<file path="src/rtl/fetch_pkg.sv">
// Shared definitions for the instruction fetch unit: FSM encodings,
// buffer entry layout, NOP word and base opcode constants.
package fetch_pkg;

  // Legacy state encodings, kept so existing waveforms/decoders still match
  localparam logic [1:0] ST_IDLE  = 2'd0;
  localparam logic [1:0] ST_REQ   = 2'd1;
  localparam logic [1:0] ST_WAIT  = 2'd2;
  localparam logic [1:0] ST_FLUSH = 2'd3;

  typedef enum logic [1:0] {
    IDLE  = ST_IDLE,
    REQ   = ST_REQ,
    WAIT  = ST_WAIT,
    FLUSH = ST_FLUSH
  } fetchState_e;

  localparam logic [31:0] NOP = 32'h0000_0013;

  localparam logic [6:0] OP_LW  = 7'b0000011;
  localparam logic [6:0] OP_SW  = 7'b0100011;
  localparam logic [6:0] OP_R   = 7'b0110011;
  localparam logic [6:0] OP_BEQ = 7'b1100011;

  typedef struct packed {
    logic [31:0] instr;
    logic [31:0] pc;
  } fetchEntry_t;

  function automatic logic [31:0] alignPc(input logic [31:0] addr);
    return {addr[31:2], 2'b00};
  endfunction

endpackage

</file>
<file path="src/rtl/fetch_buffer.sv">
// Synchronous instruction buffer FIFO with single-cycle flush and
// occupancy count. Head entry is presented combinationally.
module fetch_buffer
  import fetch_pkg::*;
#(
  parameter int unsigned DEPTH = 2
) (
  input  logic                     clk,
  input  logic                     rst_n,
  input  logic                     flush,
  input  logic                     push,
  input  fetchEntry_t              pushEntry,
  input  logic                     pop,
  output fetchEntry_t              headEntry,
  output logic                     empty,
  output logic [$clog2(DEPTH):0]   count
);

  localparam int unsigned AW = $clog2(DEPTH);
  localparam int unsigned CW = AW + 1;
  localparam logic [CW-1:0] FULL_C = CW'(DEPTH);

  fetchEntry_t       store [DEPTH];
  logic [AW-1:0]     wrPtr;
  logic [AW-1:0]     rdPtr;
  logic [CW-1:0]     cnt;
  logic              full;
  logic              doPush;
  logic              doPop;

  assign full      = (cnt == FULL_C);
  assign empty     = (cnt == '0);
  assign count     = cnt;
  assign headEntry = store[rdPtr];

  // A pop frees the slot in the same edge, so a full buffer may still accept a push alongside it
  always_comb begin
    doPop  = pop && !empty && !flush;
    doPush = push && !flush && (!full || doPop);
  end

  // Pointer and occupancy bookkeeping; flush empties the buffer in one edge
  always_ff @(posedge clk) begin
    if (!rst_n || flush) begin
      wrPtr <= '0;
      rdPtr <= '0;
      cnt   <= '0;
    end else begin
      if (doPush) wrPtr <= wrPtr + AW'(1);
      if (doPop)  rdPtr <= rdPtr + AW'(1);
      case ({doPush, doPop})
        2'b10:   cnt <= cnt + CW'(1);
        2'b01:   cnt <= cnt - CW'(1);
        default: cnt <= cnt;
      endcase
    end
  end

  // Entry storage; contents need no reset since occupancy gates visibility
  always_ff @(posedge clk) begin
    if (doPush) store[wrPtr] <= pushEntry;
  end

endmodule

</file>
<file path="src/rtl/fetch_unit.sv">
// Instruction fetch unit: issues one outstanding word fetch at a time,
// buffers returned instructions for decode and handles PC redirects.
// Optional performance counters are built when FETCH_PERF_EN is defined.
module fetch_unit
  import fetch_pkg::*;
#(
  parameter logic [31:0] RESET_PC  = 32'h0000_0000,
  parameter int unsigned BUF_DEPTH = 2
) (
  input  logic        clk,
  input  logic        rst_n,
  output logic        imem_req,
  output logic [31:0] imem_addr,
  input  logic        imem_gnt,
  input  logic        imem_rvalid,
  input  logic [31:0] imem_rdata,
  input  logic        pcSrc,
  input  logic [31:0] pcTarget,
  output logic        dec_valid,
  input  logic        dec_ready,
  output logic [31:0] dec_instr,
  output logic [31:0] dec_pc,
  output logic [6:0]  op,
  output logic [2:0]  funct3,
  output logic        funct7
`ifdef FETCH_PERF_EN
  ,
  output logic [31:0] perf_fetch_cnt,
  output logic [15:0] perf_flush_cnt
`endif
);

  localparam int unsigned CW = $clog2(BUF_DEPTH) + 1;
  localparam logic [CW-1:0] DEPTH_C = CW'(BUF_DEPTH);
  localparam logic [31:0] START_PC = alignPc(RESET_PC);

  fetchState_e   state;
  fetchState_e   nextState;
  logic [31:0]   fetchPc;
  logic [31:0]   reqPc;
  logic [31:0]   lastInstr;
  logic [31:0]   lastPc;
  logic          staleRsp;
  logic          grant;
  logic          bufPush;
  logic          bufPop;
  logic          bufEmpty;
  logic [CW-1:0] bufCount;
  fetchEntry_t   headEntry;
  fetchEntry_t   pushEntry;
  logic          unusedPcBits;

  assign unusedPcBits = ^pcTarget[1:0];

  // In REQ nothing is outstanding, so occupancy alone decides whether a fetch fits
  assign imem_req  = rst_n && (state == REQ) && (bufCount < DEPTH_C);
  assign imem_addr = fetchPc;
  assign grant     = imem_req && imem_gnt;

  // Redirect kills both a same-cycle response and a same-cycle consume
  assign bufPush   = (state == WAIT) && imem_rvalid && !pcSrc;
  assign bufPop    = !bufEmpty && dec_ready && !pcSrc;
  assign pushEntry = '{instr: imem_rdata, pc: reqPc};

  fetch_buffer #(
    .DEPTH(BUF_DEPTH)
  ) uBuf (
    .clk      (clk),
    .rst_n    (rst_n),
    .flush    (pcSrc),
    .push     (bufPush),
    .pushEntry(pushEntry),
    .pop      (bufPop),
    .headEntry(headEntry),
    .empty    (bufEmpty),
    .count    (bufCount)
  );

  assign dec_valid = !bufEmpty;
  assign dec_instr = bufEmpty ? lastInstr : headEntry.instr;
  assign dec_pc    = bufEmpty ? lastPc    : headEntry.pc;
  assign op        = dec_instr[6:0];
  assign funct3    = dec_instr[14:12];
  assign funct7    = dec_instr[30];

  // Next-state: a redirect while a response is owed parks in FLUSH to swallow it
  always_comb begin
    nextState = state;
    case (state)
      IDLE:  nextState = (staleRsp && !imem_rvalid) ? FLUSH : REQ;
      REQ:   if (grant) nextState = pcSrc ? FLUSH : WAIT;
      WAIT: begin
        if (pcSrc)            nextState = imem_rvalid ? REQ : FLUSH;
        else if (imem_rvalid) nextState = REQ;
      end
      FLUSH: if (imem_rvalid) nextState = REQ;
      default: nextState = IDLE;
    endcase
  end

  // State, fetch PC and last-seen head; staleRsp survives reset so a response
  // owed from before reset is discarded once fetching restarts
  always_ff @(posedge clk) begin
    if (!rst_n) begin
      state     <= IDLE;
      fetchPc   <= START_PC;
      reqPc     <= START_PC;
      lastInstr <= NOP;
      lastPc    <= START_PC;
      staleRsp  <= (staleRsp || state == WAIT || state == FLUSH) && !imem_rvalid;
    end else begin
      state    <= nextState;
      staleRsp <= 1'b0;
      if (pcSrc)      fetchPc <= alignPc(pcTarget);
      else if (grant) fetchPc <= fetchPc + 32'd4;
      if (grant) reqPc <= fetchPc;
      if (!bufEmpty) begin
        lastInstr <= headEntry.instr;
        lastPc    <= headEntry.pc;
      end
    end
  end

`ifdef FETCH_PERF_EN
  // Saturating counts of consumed instructions and redirects
  always_ff @(posedge clk) begin
    if (!rst_n) begin
      perf_fetch_cnt <= '0;
      perf_flush_cnt <= '0;
    end else begin
      if (bufPop && perf_fetch_cnt != '1) perf_fetch_cnt <= perf_fetch_cnt + 32'd1;
      if (pcSrc && perf_flush_cnt != '1)  perf_flush_cnt <= perf_flush_cnt + 16'd1;
    end
  end
`endif

endmodule

</file>
<file path="config.mk">
export PLATFORM = asap7
export DESIGN_NAME = fetch_unit
export DESIGN_NICKNAME = d
export VERILOG_FILES = /design/src/rtl/fetch_pkg.sv /design/src/rtl/fetch_buffer.sv /design/src/rtl/fetch_unit.sv
export SDC_FILE = /design/constraint.sdc
export NUM_CORES = 1
export LEC_CHECK = 0
export BUFFER_PORTS_ARGS = -buffer_cell BUFx4_ASAP7_75t_R
export CAP_MARGIN = 20
export CORE_MARGIN = 1.2
export CORE_UTILIZATION = 50
export CORNER = TC
export CTS_CLUSTER_SIZE = 25
export DETAILED_ROUTE_END_ITERATION = 8
export GPL_ROUTABILITY_DRIVEN = 0
export GPL_TIMING_DRIVEN = 0
export HOLD_SLACK_MARGIN = 2.0
export PLACE_DENSITY_LB_ADDON = 0.3
export SKIP_CTS_REPAIR_TIMING = 1
export SYNTH_ARGS = -nofsm -noshare
export SYNTH_HDL_FRONTEND = slang
export SYNTH_SLANG_ARGS = --single-unit
export TNS_END_PERCENT = 5
</file>
<file path="constraint.sdc">
# times in ps, capacitances in fF
create_clock -name clk -period 400 [get_ports clk]
set_input_delay 80 -clock clk [delete_from_list [all_inputs] [get_ports clk]]
set_output_delay 80 -clock clk [all_outputs]
set_load 3 [all_outputs]
</file>
<file path="asap7_excerpts/config.mk">
# Some lines of asap7/config.mk
# The design's config.mk overrides what is set with ?=.
export DONT_USE_CELLS          = *x1p*_ASAP7* *xp*_ASAP7*
export DONT_USE_CELLS          += SDF* ICG*
export IO_PLACER_H             ?= M4
export IO_PLACER_V             ?= M5
export MIN_ROUTING_LAYER       ?= M2
export MIN_CLK_ROUTING_LAYER   ?= M4
export MAX_ROUTING_LAYER       ?= M7
</file>
<file path="asap7_excerpts/tech.lef">
# Some lines of asap7/lef/asap7_tech_1x_201209.lef
LAYER M2
  TYPE ROUTING ;
  DIRECTION HORIZONTAL ;
  WIDTH 0.018 ;
  PITCH 0.045 0.036 ;
END M2
LAYER M3
  TYPE ROUTING ;
  DIRECTION VERTICAL ;
  PITCH 0.036 ;
  WIDTH 0.018 ;
END M3
LAYER M4
  TYPE ROUTING ;
  DIRECTION HORIZONTAL ;
  PITCH 0.048 ;
  WIDTH 0.024 ;
END M4
LAYER M5
  TYPE ROUTING ;
  DIRECTION VERTICAL ;
  PITCH 0.048 ;
  WIDTH 0.024 ;
END M5
LAYER M6
  TYPE ROUTING ;
  DIRECTION HORIZONTAL ;
  PITCH 0.064 ;
  WIDTH 0.032 ;
END M6
LAYER M7
  TYPE ROUTING ;
  DIRECTION VERTICAL ;
  PITCH 0.064 ;
  WIDTH 0.032 ;
  TYPE ROUTING ;
  DIRECTION VERTICAL ;
END M7
# Some lines of asap7/lef/asap7sc7p5t_28_R_1x_220121a.lef
SITE asap7sc7p5t
  CLASS CORE ;
  SIZE 0.054 BY 0.270 ;
END asap7sc7p5t
</file>
<file path="asap7_excerpts/setRC.tcl">
# Some lines of asap7/setRC.tcl
# kohm/um and fF/um, for estimates until the routed wires are extracted.
set_layer_rc -layer M2 -resistance 4.62311E-02 -capacitance 1.84542E-01
set_layer_rc -layer M3 -resistance 3.63251E-02 -capacitance 1.53955E-01
set_layer_rc -layer M4 -resistance 2.03083E-02 -capacitance 1.89434E-01
set_layer_rc -layer M5 -resistance 1.93005E-02 -capacitance 1.71593E-01
set_layer_rc -layer M6 -resistance 1.18619E-02 -capacitance 1.76146E-01
set_layer_rc -layer M7 -resistance 1.25311E-02 -capacitance 1.47030E-01
set_wire_rc -signal -resistance 3.23151E-02 -capacitance 1.73323E-01
set_wire_rc -clock -resistance 5.13971E-02 -capacitance 1.44549E-01
</file>
<file path="asap7_excerpts/cells.lib">
/* Parts of the Liberty data used for synthesis and timing (excerpt, values as in the source). It
   holds, for a selection of cell families, the type with the most total area after synthesis of the
   first run. It also covers part of the worst setup path after layout of the first run. Delay
   tables are given for some arcs of that path, cut to the rows and columns near its slews and
   loads. Of an arc's conditions, only those that set its delay on the path are kept. All files have
   the units and conditions of the first. Other cells, attributes and tables are omitted. */
/* asap7/lib/NLDM/asap7sc7p5t_AO_RVT_TT_nldm_211120.lib.gz */
library (asap7sc7p5t_AO_RVT_TT_nldm_211120) {
  delay_model : table_lookup;
  capacitive_load_unit (1,ff);
  leakage_power_unit : "1pW";
  time_unit : "1ps";
  voltage_unit : "1V";
  nom_temperature : 25;
  nom_voltage : 0.7;
  operating_conditions (PVT_0P7V_25C) {
    process : 1;
    temperature : 25;
    voltage : 0.7;
  }
  lu_table_template (delay_template_7x7_x1) {
    variable_1 : input_net_transition;
    variable_2 : total_output_net_capacitance;
  }
  cell (AO21x1_ASAP7_75t_R) {
    area : 0.08748;
    leakage_power () {
      value : 121.333;
    }
    pin (Y) {
      direction : output;
      function : "(A1 * A2) + (B)";
      timing () {
        related_pin : "B";
        timing_sense : positive_unate;
        timing_type : combinational;
        when : "(!A1 * A2)";
        cell_fall (delay_template_7x7_x1) {
          index_1 ("10, 20");
          index_2 ("1.44, 2.88");
          values ( \
            "25.1099, 30.3734", \
            "27.6486, 32.9208" \
          );
        }
      }
    }
    pin (A1) {
      direction : input;
      capacitance : 0.556025;
    }
    pin (A2) {
      direction : input;
      capacitance : 0.57002;
    }
    pin (B) {
      direction : input;
      capacitance : 0.570737;
    }
  }
}
/* asap7/lib/NLDM/asap7sc7p5t_INVBUF_RVT_TT_nldm_220122.lib.gz */
library (asap7sc7p5t_INVBUF_RVT_TT_nldm_211120) {
  lu_table_template (delay_template_7x7_x1) {
    variable_1 : input_net_transition;
    variable_2 : total_output_net_capacitance;
  }
  cell (BUFx3_ASAP7_75t_R) {
    area : 0.08748;
    pin (Y) {
      direction : output;
      function : "A";
      timing () {
        related_pin : "A";
        timing_sense : positive_unate;
        timing_type : combinational;
        cell_fall (delay_template_7x7_x1) {
          index_1 ("20, 40");
          index_2 ("1.44, 2.88");
          values ( \
            "22.0225, 24.2364", \
            "28.2286, 30.5576" \
          );
        }
      }
    }
    pin (A) {
      direction : input;
      capacitance : 0.62959;
    }
  }
  cell (INVx4_ASAP7_75t_R) {
    area : 0.08748;
    pin (Y) {
      direction : output;
      function : "!A";
      timing () {
        related_pin : "A";
        timing_sense : negative_unate;
        timing_type : combinational;
        cell_fall (delay_template_7x7_x1) {
          index_1 ("10, 20");
          index_2 ("2.88, 5.76");
          values ( \
            "7.3937, 9.92727", \
            "9.68742, 13.0611" \
          );
        }
      }
    }
    pin (A) {
      direction : input;
      capacitance : 2.33645;
    }
  }
}
/* asap7/lib/NLDM/asap7sc7p5t_OA_RVT_TT_nldm_211120.lib.gz */
library (asap7sc7p5t_OA_RVT_TT_nldm_211120) {
  lu_table_template (delay_template_7x7_x1) {
    variable_1 : input_net_transition;
    variable_2 : total_output_net_capacitance;
  }
  cell (OA211x2_ASAP7_75t_R) {
    area : 0.11664;
    leakage_power () {
      value : 158.446;
    }
    pin (Y) {
      direction : output;
      function : "(A1 * B * C) + (A2 * B * C)";
      timing () {
        related_pin : "B";
        timing_sense : positive_unate;
        timing_type : combinational;
        when : "(A1 * A2 * C)";
        cell_fall (delay_template_7x7_x1) {
          index_1 ("5, 10");
          index_2 ("1.44, 2.88");
          values ( \
            "35.09, 39.0991", \
            "36.8354, 40.8781" \
          );
        }
      }
    }
    pin (A1) {
      direction : input;
      capacitance : 0.488092;
    }
    pin (A2) {
      direction : input;
      capacitance : 0.516908;
    }
    pin (B) {
      direction : input;
      capacitance : 0.393812;
    }
    pin (C) {
      direction : input;
      capacitance : 0.404454;
    }
  }
}
/* asap7/lib/NLDM/asap7sc7p5t_SEQ_RVT_TT_nldm_220123.lib */
library (asap7sc7p5t_SEQ_RVT_TT_nldm_220123) {
  cell (DFFHQNx1_ASAP7_75t_R) {
    area : 0.2916;
    leakage_power () {
      value : 229.737;
    }
    pin (QN) {
      direction : output;
      function : "IQN";
    }
    pin (CLK) {
      direction : input;
      capacitance : 0.474736;
    }
    pin (D) {
      direction : input;
      capacitance : 0.558822;
    }
    ff (IQN,IQNN) {
      clocked_on : "CLK";
      next_state : "!D";
    }
  }
}
/* asap7/lib/NLDM/asap7sc7p5t_SIMPLE_RVT_TT_nldm_211120.lib.gz */
library (asap7sc7p5t_SIMPLE_RVT_TT_nldm_211120) {
  lu_table_template (delay_template_7x7_x1) {
    variable_1 : input_net_transition;
    variable_2 : total_output_net_capacitance;
  }
  cell (AND2x2_ASAP7_75t_R) {
    area : 0.08748;
    leakage_power () {
      value : 149.786;
    }
    pin (Y) {
      direction : output;
      function : "(A * B)";
    }
    pin (A) {
      direction : input;
      capacitance : 0.483326;
    }
    pin (B) {
      direction : input;
      capacitance : 0.526322;
    }
  }
  cell (AND2x4_ASAP7_75t_R) {
    area : 0.1458;
    pin (Y) {
      direction : output;
      function : "(A * B)";
      timing () {
        related_pin : "A";
        timing_sense : positive_unate;
        timing_type : combinational;
        cell_rise (delay_template_7x7_x1) {
          index_1 ("5, 10");
          index_2 ("2.88, 5.76, 11.52");
          values ( \
            "19.0612, 22.6542, 28.9304", \
            "20.2724, 23.8726, 30.1487" \
          );
        }
      }
    }
    pin (A) {
      direction : input;
      capacitance : 1.02282;
    }
    pin (B) {
      direction : input;
      capacitance : 0.986417;
    }
  }
  cell (NAND2x1_ASAP7_75t_R) {
    area : 0.08748;
    leakage_power () {
      value : 91.2355;
    }
    pin (Y) {
      direction : output;
      function : "(!A) + (!B)";
    }
    pin (A) {
      direction : input;
      capacitance : 0.990183;
    }
    pin (B) {
      direction : input;
      capacitance : 0.990331;
    }
  }
}
</file>
# The excerpt's cells in the synthesized netlist of the first run
[synth_cell_usage]
columns = ["cell_type", "n", "total_area_um2"]
rows = [
  ["DFFHQNx1", 256, 74.650],
  ["AO21x1", 139, 12.160],
  ["NAND2x1", 132, 11.547],
  ["OA211x2", 96, 11.197],
  ["AND2x2", 115, 10.060],
  ["AND2x4", 1, 0.146],
  ["BUFx3", 1, 0.087],
  ["other types (23)", 548, 43.609],
  ["total", 1288, 163.456],
]

# Worst setup path after layout of the first run, arc by arc
# Extracted parasitics: loads include the wires, and delays are computed at the effective capacitance, not at the whole load.
[layout_path_start]
path_type = "flip-flop to output port"
launch_clk_at_ps = 101.7
[layout_arcs]
columns = ["cell_type", "pins", "edges", "input_wire_delay_ps", "input_transition_ps", "load_cap_fF", "cell_delay_ps", "t_out_ps"]
rows = [
  ["DFFHQNx1", "CLK -> QN", "rise -> rise", 0.0, 15.9, 1.22, 53.9, 155.6],
  ["BUFx6f", "A -> Y", "rise -> rise", 0.0, 22.4, 1.76, 19.4, 175.1],
  ["AND2x4", "A -> Y", "rise -> rise", 0.1, 7.2, 4.28, 21.0, 196.2],
  ["INVx4", "A -> Y", "rise -> fall", 0.9, 15.7, 4.75, 10.3, 207.4],
  ["BUFx12f", "A -> Y", "fall -> fall", 0.6, 12.9, 13.83, 21.7, 229.7],
  ["BUFx12f", "A -> Y", "fall -> fall", 1.8, 15.4, 3.63, 19.0, 250.4],
  ["OA211x2", "B -> Y", "fall -> fall", 0.6, 7.5, 0.77, 34.1, 285.1],
  ["AO21x1", "B -> Y", "fall -> fall", 0.1, 13.1, 2.43, 29.5, 314.6],
  ["BUFx3", "A -> Y", "fall -> fall", 0.1, 21.8, 1.32, 22.4, 337.1],
  ["BUFx6f", "A -> Y", "fall -> fall", 0.1, 8.0, 3.29, 17.1, 354.3],
]
[layout_path_end]
arrival_ps = 354.7
required_time_ps = 320.0
path_slack_ps = -34.7

==> impl_results.md, run 1 <==
- Outcome: complete, but fails checks
- Failing checks: setup timing
- Starting Density: 50.86%
- Average wire per standard cell: 2.164 um
- CTS tree: built
- Pin count of the biggest net entering global routing: 15
- VDD IR-drop max: 0.002632 V
- Critical Path Fanout Max: 5
- Total gr overflow: 0
- Synth-to-Final Area Change: 21.78%
- Clk Latency, worst-skew pair: 102 ps
- Clock buffer depth: 3
- Worst-margin pin slew: 79.86 ps
- WS Path Type: reg2out
- Max-cap violation count: 0
- GRT Total Usage: 10.01%
- DP HPWL: 2.613 mm
- Finished Layout Cells: 1673
- Synth Instances: 1288
- TritonCTS Buffers: 31
- Antenna cells: 0
- Number of global-route vias before repair: 10550
- Placed cells: 1593
- Post-synthesis register bit count: 256
- Power per Cell Area: 8782 nW/um2
- Yosys top cell area share: 45.67%
- Setup crit end kind: output pin
- # IOs: 179
- Post-DR vias/cell: 7.024
- Clk slew on worst S/H paths: 17 ps
- Die span in y: 20.48 um
- Drt pass-1 iters: 4
- DR vias: 11750
- Sequential Area: 74.65 um2
- WL M2: 1.443 mm
- Worst flop-to-flop path startpoint: state[1]
- Filler cells: 1612
- Root Driver: BUFx4
- DIE AREA: 419.4 um2
- Multi-input gate area in the final layout: 74.05 um2
- Syn Area/Cell: 0.1269 um2
- Mapped Area: 163.5 um2
- First-pass GRT wire length: 5.443 mm
- Rows: 66
- Final Power: 1.748 mW
- Leading area contributor after synthesis: DFFHQNx1
- Relative slew margins: 75.04%
- M3 Routed Length: 1.698 mm
- F_max: 2300 MHz
- Crit path DAT: 355 ps
- Hold WC Path Type: in2reg
- Pleak: 219.9 nW
- CORE AREA: 321.4 um2
- Initial DRC count: 240
- WL M4: 349 um
- CP Launch Type: flop
- Number of port buffers: 172
- Fraction of layout cells with a size suffix above 1: 41.92%
- Critical Path Start: uBuf.count[1]
- WP data required: 320 ps
- Post-Route WL: 3.620 mm
- Htree depth: 1
- Top post-synthesis cells by area: DFFHQNx1 (46%), AO21x1 (7.4%), NAND2x1 (7.1%)
- Final setup viols: 73
- Number of remaining DRC errors: 0
- Die Wd: 20.48 um
- Reg2Reg Depth: 7
- Distinct cell type count after synthesis: 30
- Sequential area share after synthesis: 45.67%
- Crit path time final: 434.7 ps
- CTS Sinks: 256
- Fin crit share: 108.7%
- Worst Slack Setup Final: -34.72 ps
- Clk_skew: 7.829 ps
- HP Start: pcTarget[30]
- Routed Antenna Nets: 0
- Hold Path Depth: 2
- Final Max Slew Viols: 0
- Ys Warns: 1
- RSZ-0062 raised after global routing: yes
- Final net count: 1593
- Count of final hold-check violations: 0
-- placed cells by master, fill, tap and decap left out, types with 4 or more instances in the layout --
cell	instances
OR3x1	21
OR2x2	10
OR5x1	6
AO32x1	8
BUFx8	28
AOI21x1	30
OR4x1	20
AO22x1	7
BUFx12f	6
BUFx3	28
AND4x1	4
AO21x2	8
BUFx10	4
BUFx6f	59
AO21x1	131
AO221x1	4
BUFx2	96
OA211x2	96
BUFx4	121
AND3x1	20
NOR2x1	80
OAI21x1	6
OA21x2	44
XNOR2x2	12
DFFHQNx1	256
NAND2x1	132
AND2x2	115
INVx1	164
BUFx4f	12
-- worst max-delay path, stage by stage (launching register included) --
cell and delay [ps]:
DFFHQNx1 54, BUFx6f 19, AND2x4 21, INVx4 10, BUFx12f 22, BUFx12f 19
OA211x2 34, AO21x1 29, BUFx3 22, BUFx6f 17
-- worst paths after layout --
kind	end	slack, ps
min reg2reg	uBuf.store[0][23]	55
max reg2reg	uBuf.store[1][15]	65
min	imem_addr[30]	9
max	funct3[0]	-35
-- stage by stage --
step / TNS, ps / worst slack (ps) / util, % / hold slack (ps) / cell area (um2)
2_1_floorplan: 0 / 39.93 / - / 53.46 / 163.5
5_1_grt: -2615 / -48.01 / 61.94 / 2.142 / 199.1
3_3_place_gp: 0 / 6.573 / 57.53 / 54.60 / 184.9
3_5_place_dp: 0 / 6.449 / 57.53 / 54.97 / 184.9
6_report: -1629 / -34.72 / 61.94 / 8.586 / 199.1
4_1_cts: -5252 / -103.6 / 59.86 / 5.086 / 192.4
-- metal layers --
metal / track usage, % / part of all wire (%)
M6: 0 / 0
M7: 0 / 0
M4: 2.478 / 9.6
M2: 24.00 / 40
M3: 19.89 / 47
M5: 2.356 / 3.6
-- registers in the layout, indices dropped and copies added (netlist names), named ones only --
name and cells:
uBuf.store 124, lastInstr 32, lastPc 32, imem_addr 30
reqPc 30, state 2, uBuf.count 2, staleRsp 1
uBuf.rdPtr 1, uBuf.wrPtr 1
-- report_power, final --
group          internal [mW]  switching [mW]  total [mW]
Sequential             0.865          0.0576       0.922
Combinational          0.128          0.0880       0.216
Clock                  0.342           0.267       0.610
-- kinds of logic (layout without fill, tap and decap cells) --
| family | count (synthesis) | in the layout | synth area share [%] |
|---|---|---|---|
| other cells | 1 | 2 | 0.02676 |
| xor+xnor | 12 | 12 | 1.177 |
| buf+inv | 268 | 520 | 9.107 |
| compound gates | 337 | 337 | 21.41 |
| simple gates | 414 | 414 | 22.61 |
| flops | 256 | 256 | 45.67 |
-- area by class of cell --
class	count	share of cell area (%)
tie cells	2	0.04395
repair buffers	201	11.32
clock buffers	50	3.728
clock inverters	1	0.03662
plain buffers	103	4.592
inverters	165	3.648
flip-flops and latches	256	37.50
well taps	132	1.934
multi-input cells	763	37.20
-- synth_stat cells, drive strengths merged --
| cell type | number |
|---|---|
| AND5 | 1 |
| AO221 | 5 |
| BUF | 103 |
| NOR3 | 1 |
| OAI21 | 6 |
| AO32 | 8 |
| AND2 | 116 |
| OR3 | 21 |
| NAND2 | 132 |
| OR5 | 6 |
| DFFHQN | 256 |
| OR4 | 22 |
| OR2 | 10 |
| AND4 | 4 |
| XNOR2 | 12 |
| TIELO | 1 |
| AOI21 | 30 |
| AND3 | 20 |
| NOR2 | 81 |
| AO21 | 139 |
| INV | 165 |
| OA21 | 44 |
| AOI211 | 2 |
| AO22 | 7 |
| OA211 | 96 |
No activity file was read; power rests on OpenSTA's default activity.
==> run 2: changes to the inputs <==
--- a/config.mk
+++ b/config.mk
@@ -16,6 +16,7 @@
 export GPL_TIMING_DRIVEN = 0
 export HOLD_SLACK_MARGIN = 2.0
 export PLACE_DENSITY_LB_ADDON = 0.3
+export REMOVE_ABC_BUFFERS = 1
 export SKIP_CTS_REPAIR_TIMING = 1
 export SYNTH_ARGS = -nofsm -noshare
 export SYNTH_HDL_FRONTEND = slang
==> run 2 against run 1 <==
- the run ends with slew limit, setup timing unresolved
- clock skew grew 0.98 ps
- hold slack gained 0.64 ps
- register-to-register slack lost 37 ps
- core utilization fell by 0.36 points
- non-clock buffer count fell by 57
- sequential share of layout area up 0.25 points
- setup slack got worse by 6.3 ps
- critical path depth unchanged
- clock power decreased by 6.1%
- first-iteration DRC count up 13%
- critical path type is now in2reg
- critical endpoint is now imem_addr[19]
- highest routed layer unchanged
==> impl_results.md, run 2 (synthesis results as in run 1) <==
- Outcome: complete, but fails checks
- Failing checks: slew limit, setup timing
- Worst flop-to-flop path startpoint: uBuf.count[1]
- Sequential Area: 74.71 um2
- Largest register FFs: 124
- M2 Use GR: 21.67%
- Final Power: 1.707 mW
- Worst-margin pin slew: 469.7 ps
- Starting Density: 50.86%
- CP Cell Sequence: BUFx4f > NAND2x1 > OR4x1 > BUFx6f > BUFx10 > BUFx6f > AND3x1 > AO21x1 > OA21x2
- Clk slew on worst S/H paths: 15 ps
- Post-layout util: 61.58%
- Clk Latency, worst-skew pair: 103 ps
- GRT Total Usage: 8.959%
- Placement Setup Slack: -111.0 ps
- M4 usage: 2.562%
- Final Max Slew Viols: 102
- Filler cells: 1654
- # IOs: 179
- Pin count of the biggest net entering global routing: 136
- Most frequent CP cell: BUFx6f
- Critical Path End: imem_addr[19]
- Reg2Reg Depth: 9
- HP Start: pcTarget[30]
- Worst Slack Setup Final: -41.00 ps
- Relative slew margins: -46.79%
- Total gr overflow: 0
- Crit path max-delay family: simple AND/OR/NAND/NOR gates
- Fin crit share: 110.3%
- Worst R2R End: imem_addr[19]
- Crit path time final: 441.0 ps
- Crit path DAT: 524 ps
- CP Launch Type: primary input
- Crit path depth: 9
- Hold WC Path Type: in2reg
- Synth-to-Final Area Change: 21.08%
- Crit-path slowest cell: OR4x1
- CTS Sinks: 256
- Most Crowded Layer GR: M2
- Initial DRC count: 271
- Post-Route WL: 3.365 mm
- Die span in y: 20.48 um
- Number of remaining DRC errors: 0
- Pleak: 223.7 nW
- Setup crit end kind: flop
- Final setup viols: 97
- Power per Cell Area: 8627 nW/um2
- TritonCTS Buffers: 30
- Commonest non-fill, non-tap cell in the layout: DFFHQNx1
- Drt pass-1 iters: 4
- Average wire per standard cell: 2.080 um
- Rows: 66
- Max-cap violation count: 0
- Root Driver: BUFx4
- CP bufs+invs: 4
- Hold_ws: 9.230 ps
- Fraction of layout cells with a size suffix above 1: 40.17%
- Routed Antenna Nets: 0
- First-pass GRT wire length: 4.959 mm
- WP data required: 483 ps
- Clk_skew: 8.810 ps
- CTS tree: built
- Htree depth: 1
- Largest regs: uBuf.store: 124 flops, lastInstr: 32 flops, lastPc: 32 flops
- Most frequent cells in the layout: DFFHQNx1 (253), INVx1 (163), NAND2x1 (132), AO21x1 (129), AND2x2 (115)
- Number of global-route vias before repair: 10160
- Post-DR vias/cell: 6.933
- RSZ-0062 raised after global routing: yes
- DR vias: 11220
- Critical Path Start: rst_n
- Critical Path Fanout Max: 135
- Final net count: 1539
- CORE AREA: 321.4 um2
- DIE AREA: 419.4 um2
- Antenna cells: 0
- Clock buffer depth: 3
- DP HPWL: 2.153 mm
- WS Path Type: in2reg
- Reg2reg setup slack: 28 ps
- Critical Path Max Stage Delay: 66 ps
- Multi-input gate area in the final layout: 74.50 um2
- Count of final hold-check violations: 0
- Largest Register: uBuf.store
- Grt M3 use: 17.52%
- VDD IR-drop max: 0.002552 V
- Number of port buffers: 174
- Die Wd: 20.48 um
- F_max: 2268 MHz
==> run 2: how the worst min path moves through the flow <==
stage | end | cells after the start
final | imem_addr[30] | 2
after global routing | uBuf.store[1][45] | 2
after CTS | uBuf.store[1][32] | 2
after detailed placement | uBuf.store[0][8] | 1
after global placement | uBuf.store[0][30] | 1
after floorplan | uBuf.store[0][30] | 1
==> run 2: layout make-up <==
class,count,share of cell area [%]
sequential,256,37.75
multi-input combinational,766,37.65
timing repair buffer,247,15.30
inverter,165,3.728
clock buffer,49,3.514
tap,132,1.945
timing repair inverter,1,0.07367
tie,2,0.04420
==> run 2: metrics by stage <==
| stage | area [um2] | TNS [ps] | std cells |
|---|---|---|---|
| 2_1_floorplan | 155.8 | -58470 | 1186 |
| 3_3_place_gp | 177.4 | -114177 | 1492 |
| 3_5_place_dp | 183.1 | -15241 | 1519 |
| 4_1_cts | 190.0 | -14890 | 1568 |
| 5_1_grt | 197.9 | -3670 | 1618 |
| 6_report | 197.9 | -2829 | 1618 |
==> run 2: where the power goes <==
group | switching, mW | internal, mW
combinational | 0.0840 | 0.128
sequential | 0.0572 | 0.865
clock | 0.258 | 0.315
==> run 2: layer usage <==
metal  up-vias  wire length [um]
M5           0                97
M3         593              1528
M6           0                 0
M4         116               385
M1        4556                 -
M2        5952              1353
M7           -                 0
==> run 2: worst reg2reg max path: stages, from the launching register on <==
cell and delay, ps:
DFFHQNx2 67, BUFx3 31, NAND2x1 13, OR4x1 82, BUFx6f 40, BUFx10 34
BUFx6f 29, AND3x1 21, AO21x1 22, OA21x2 24
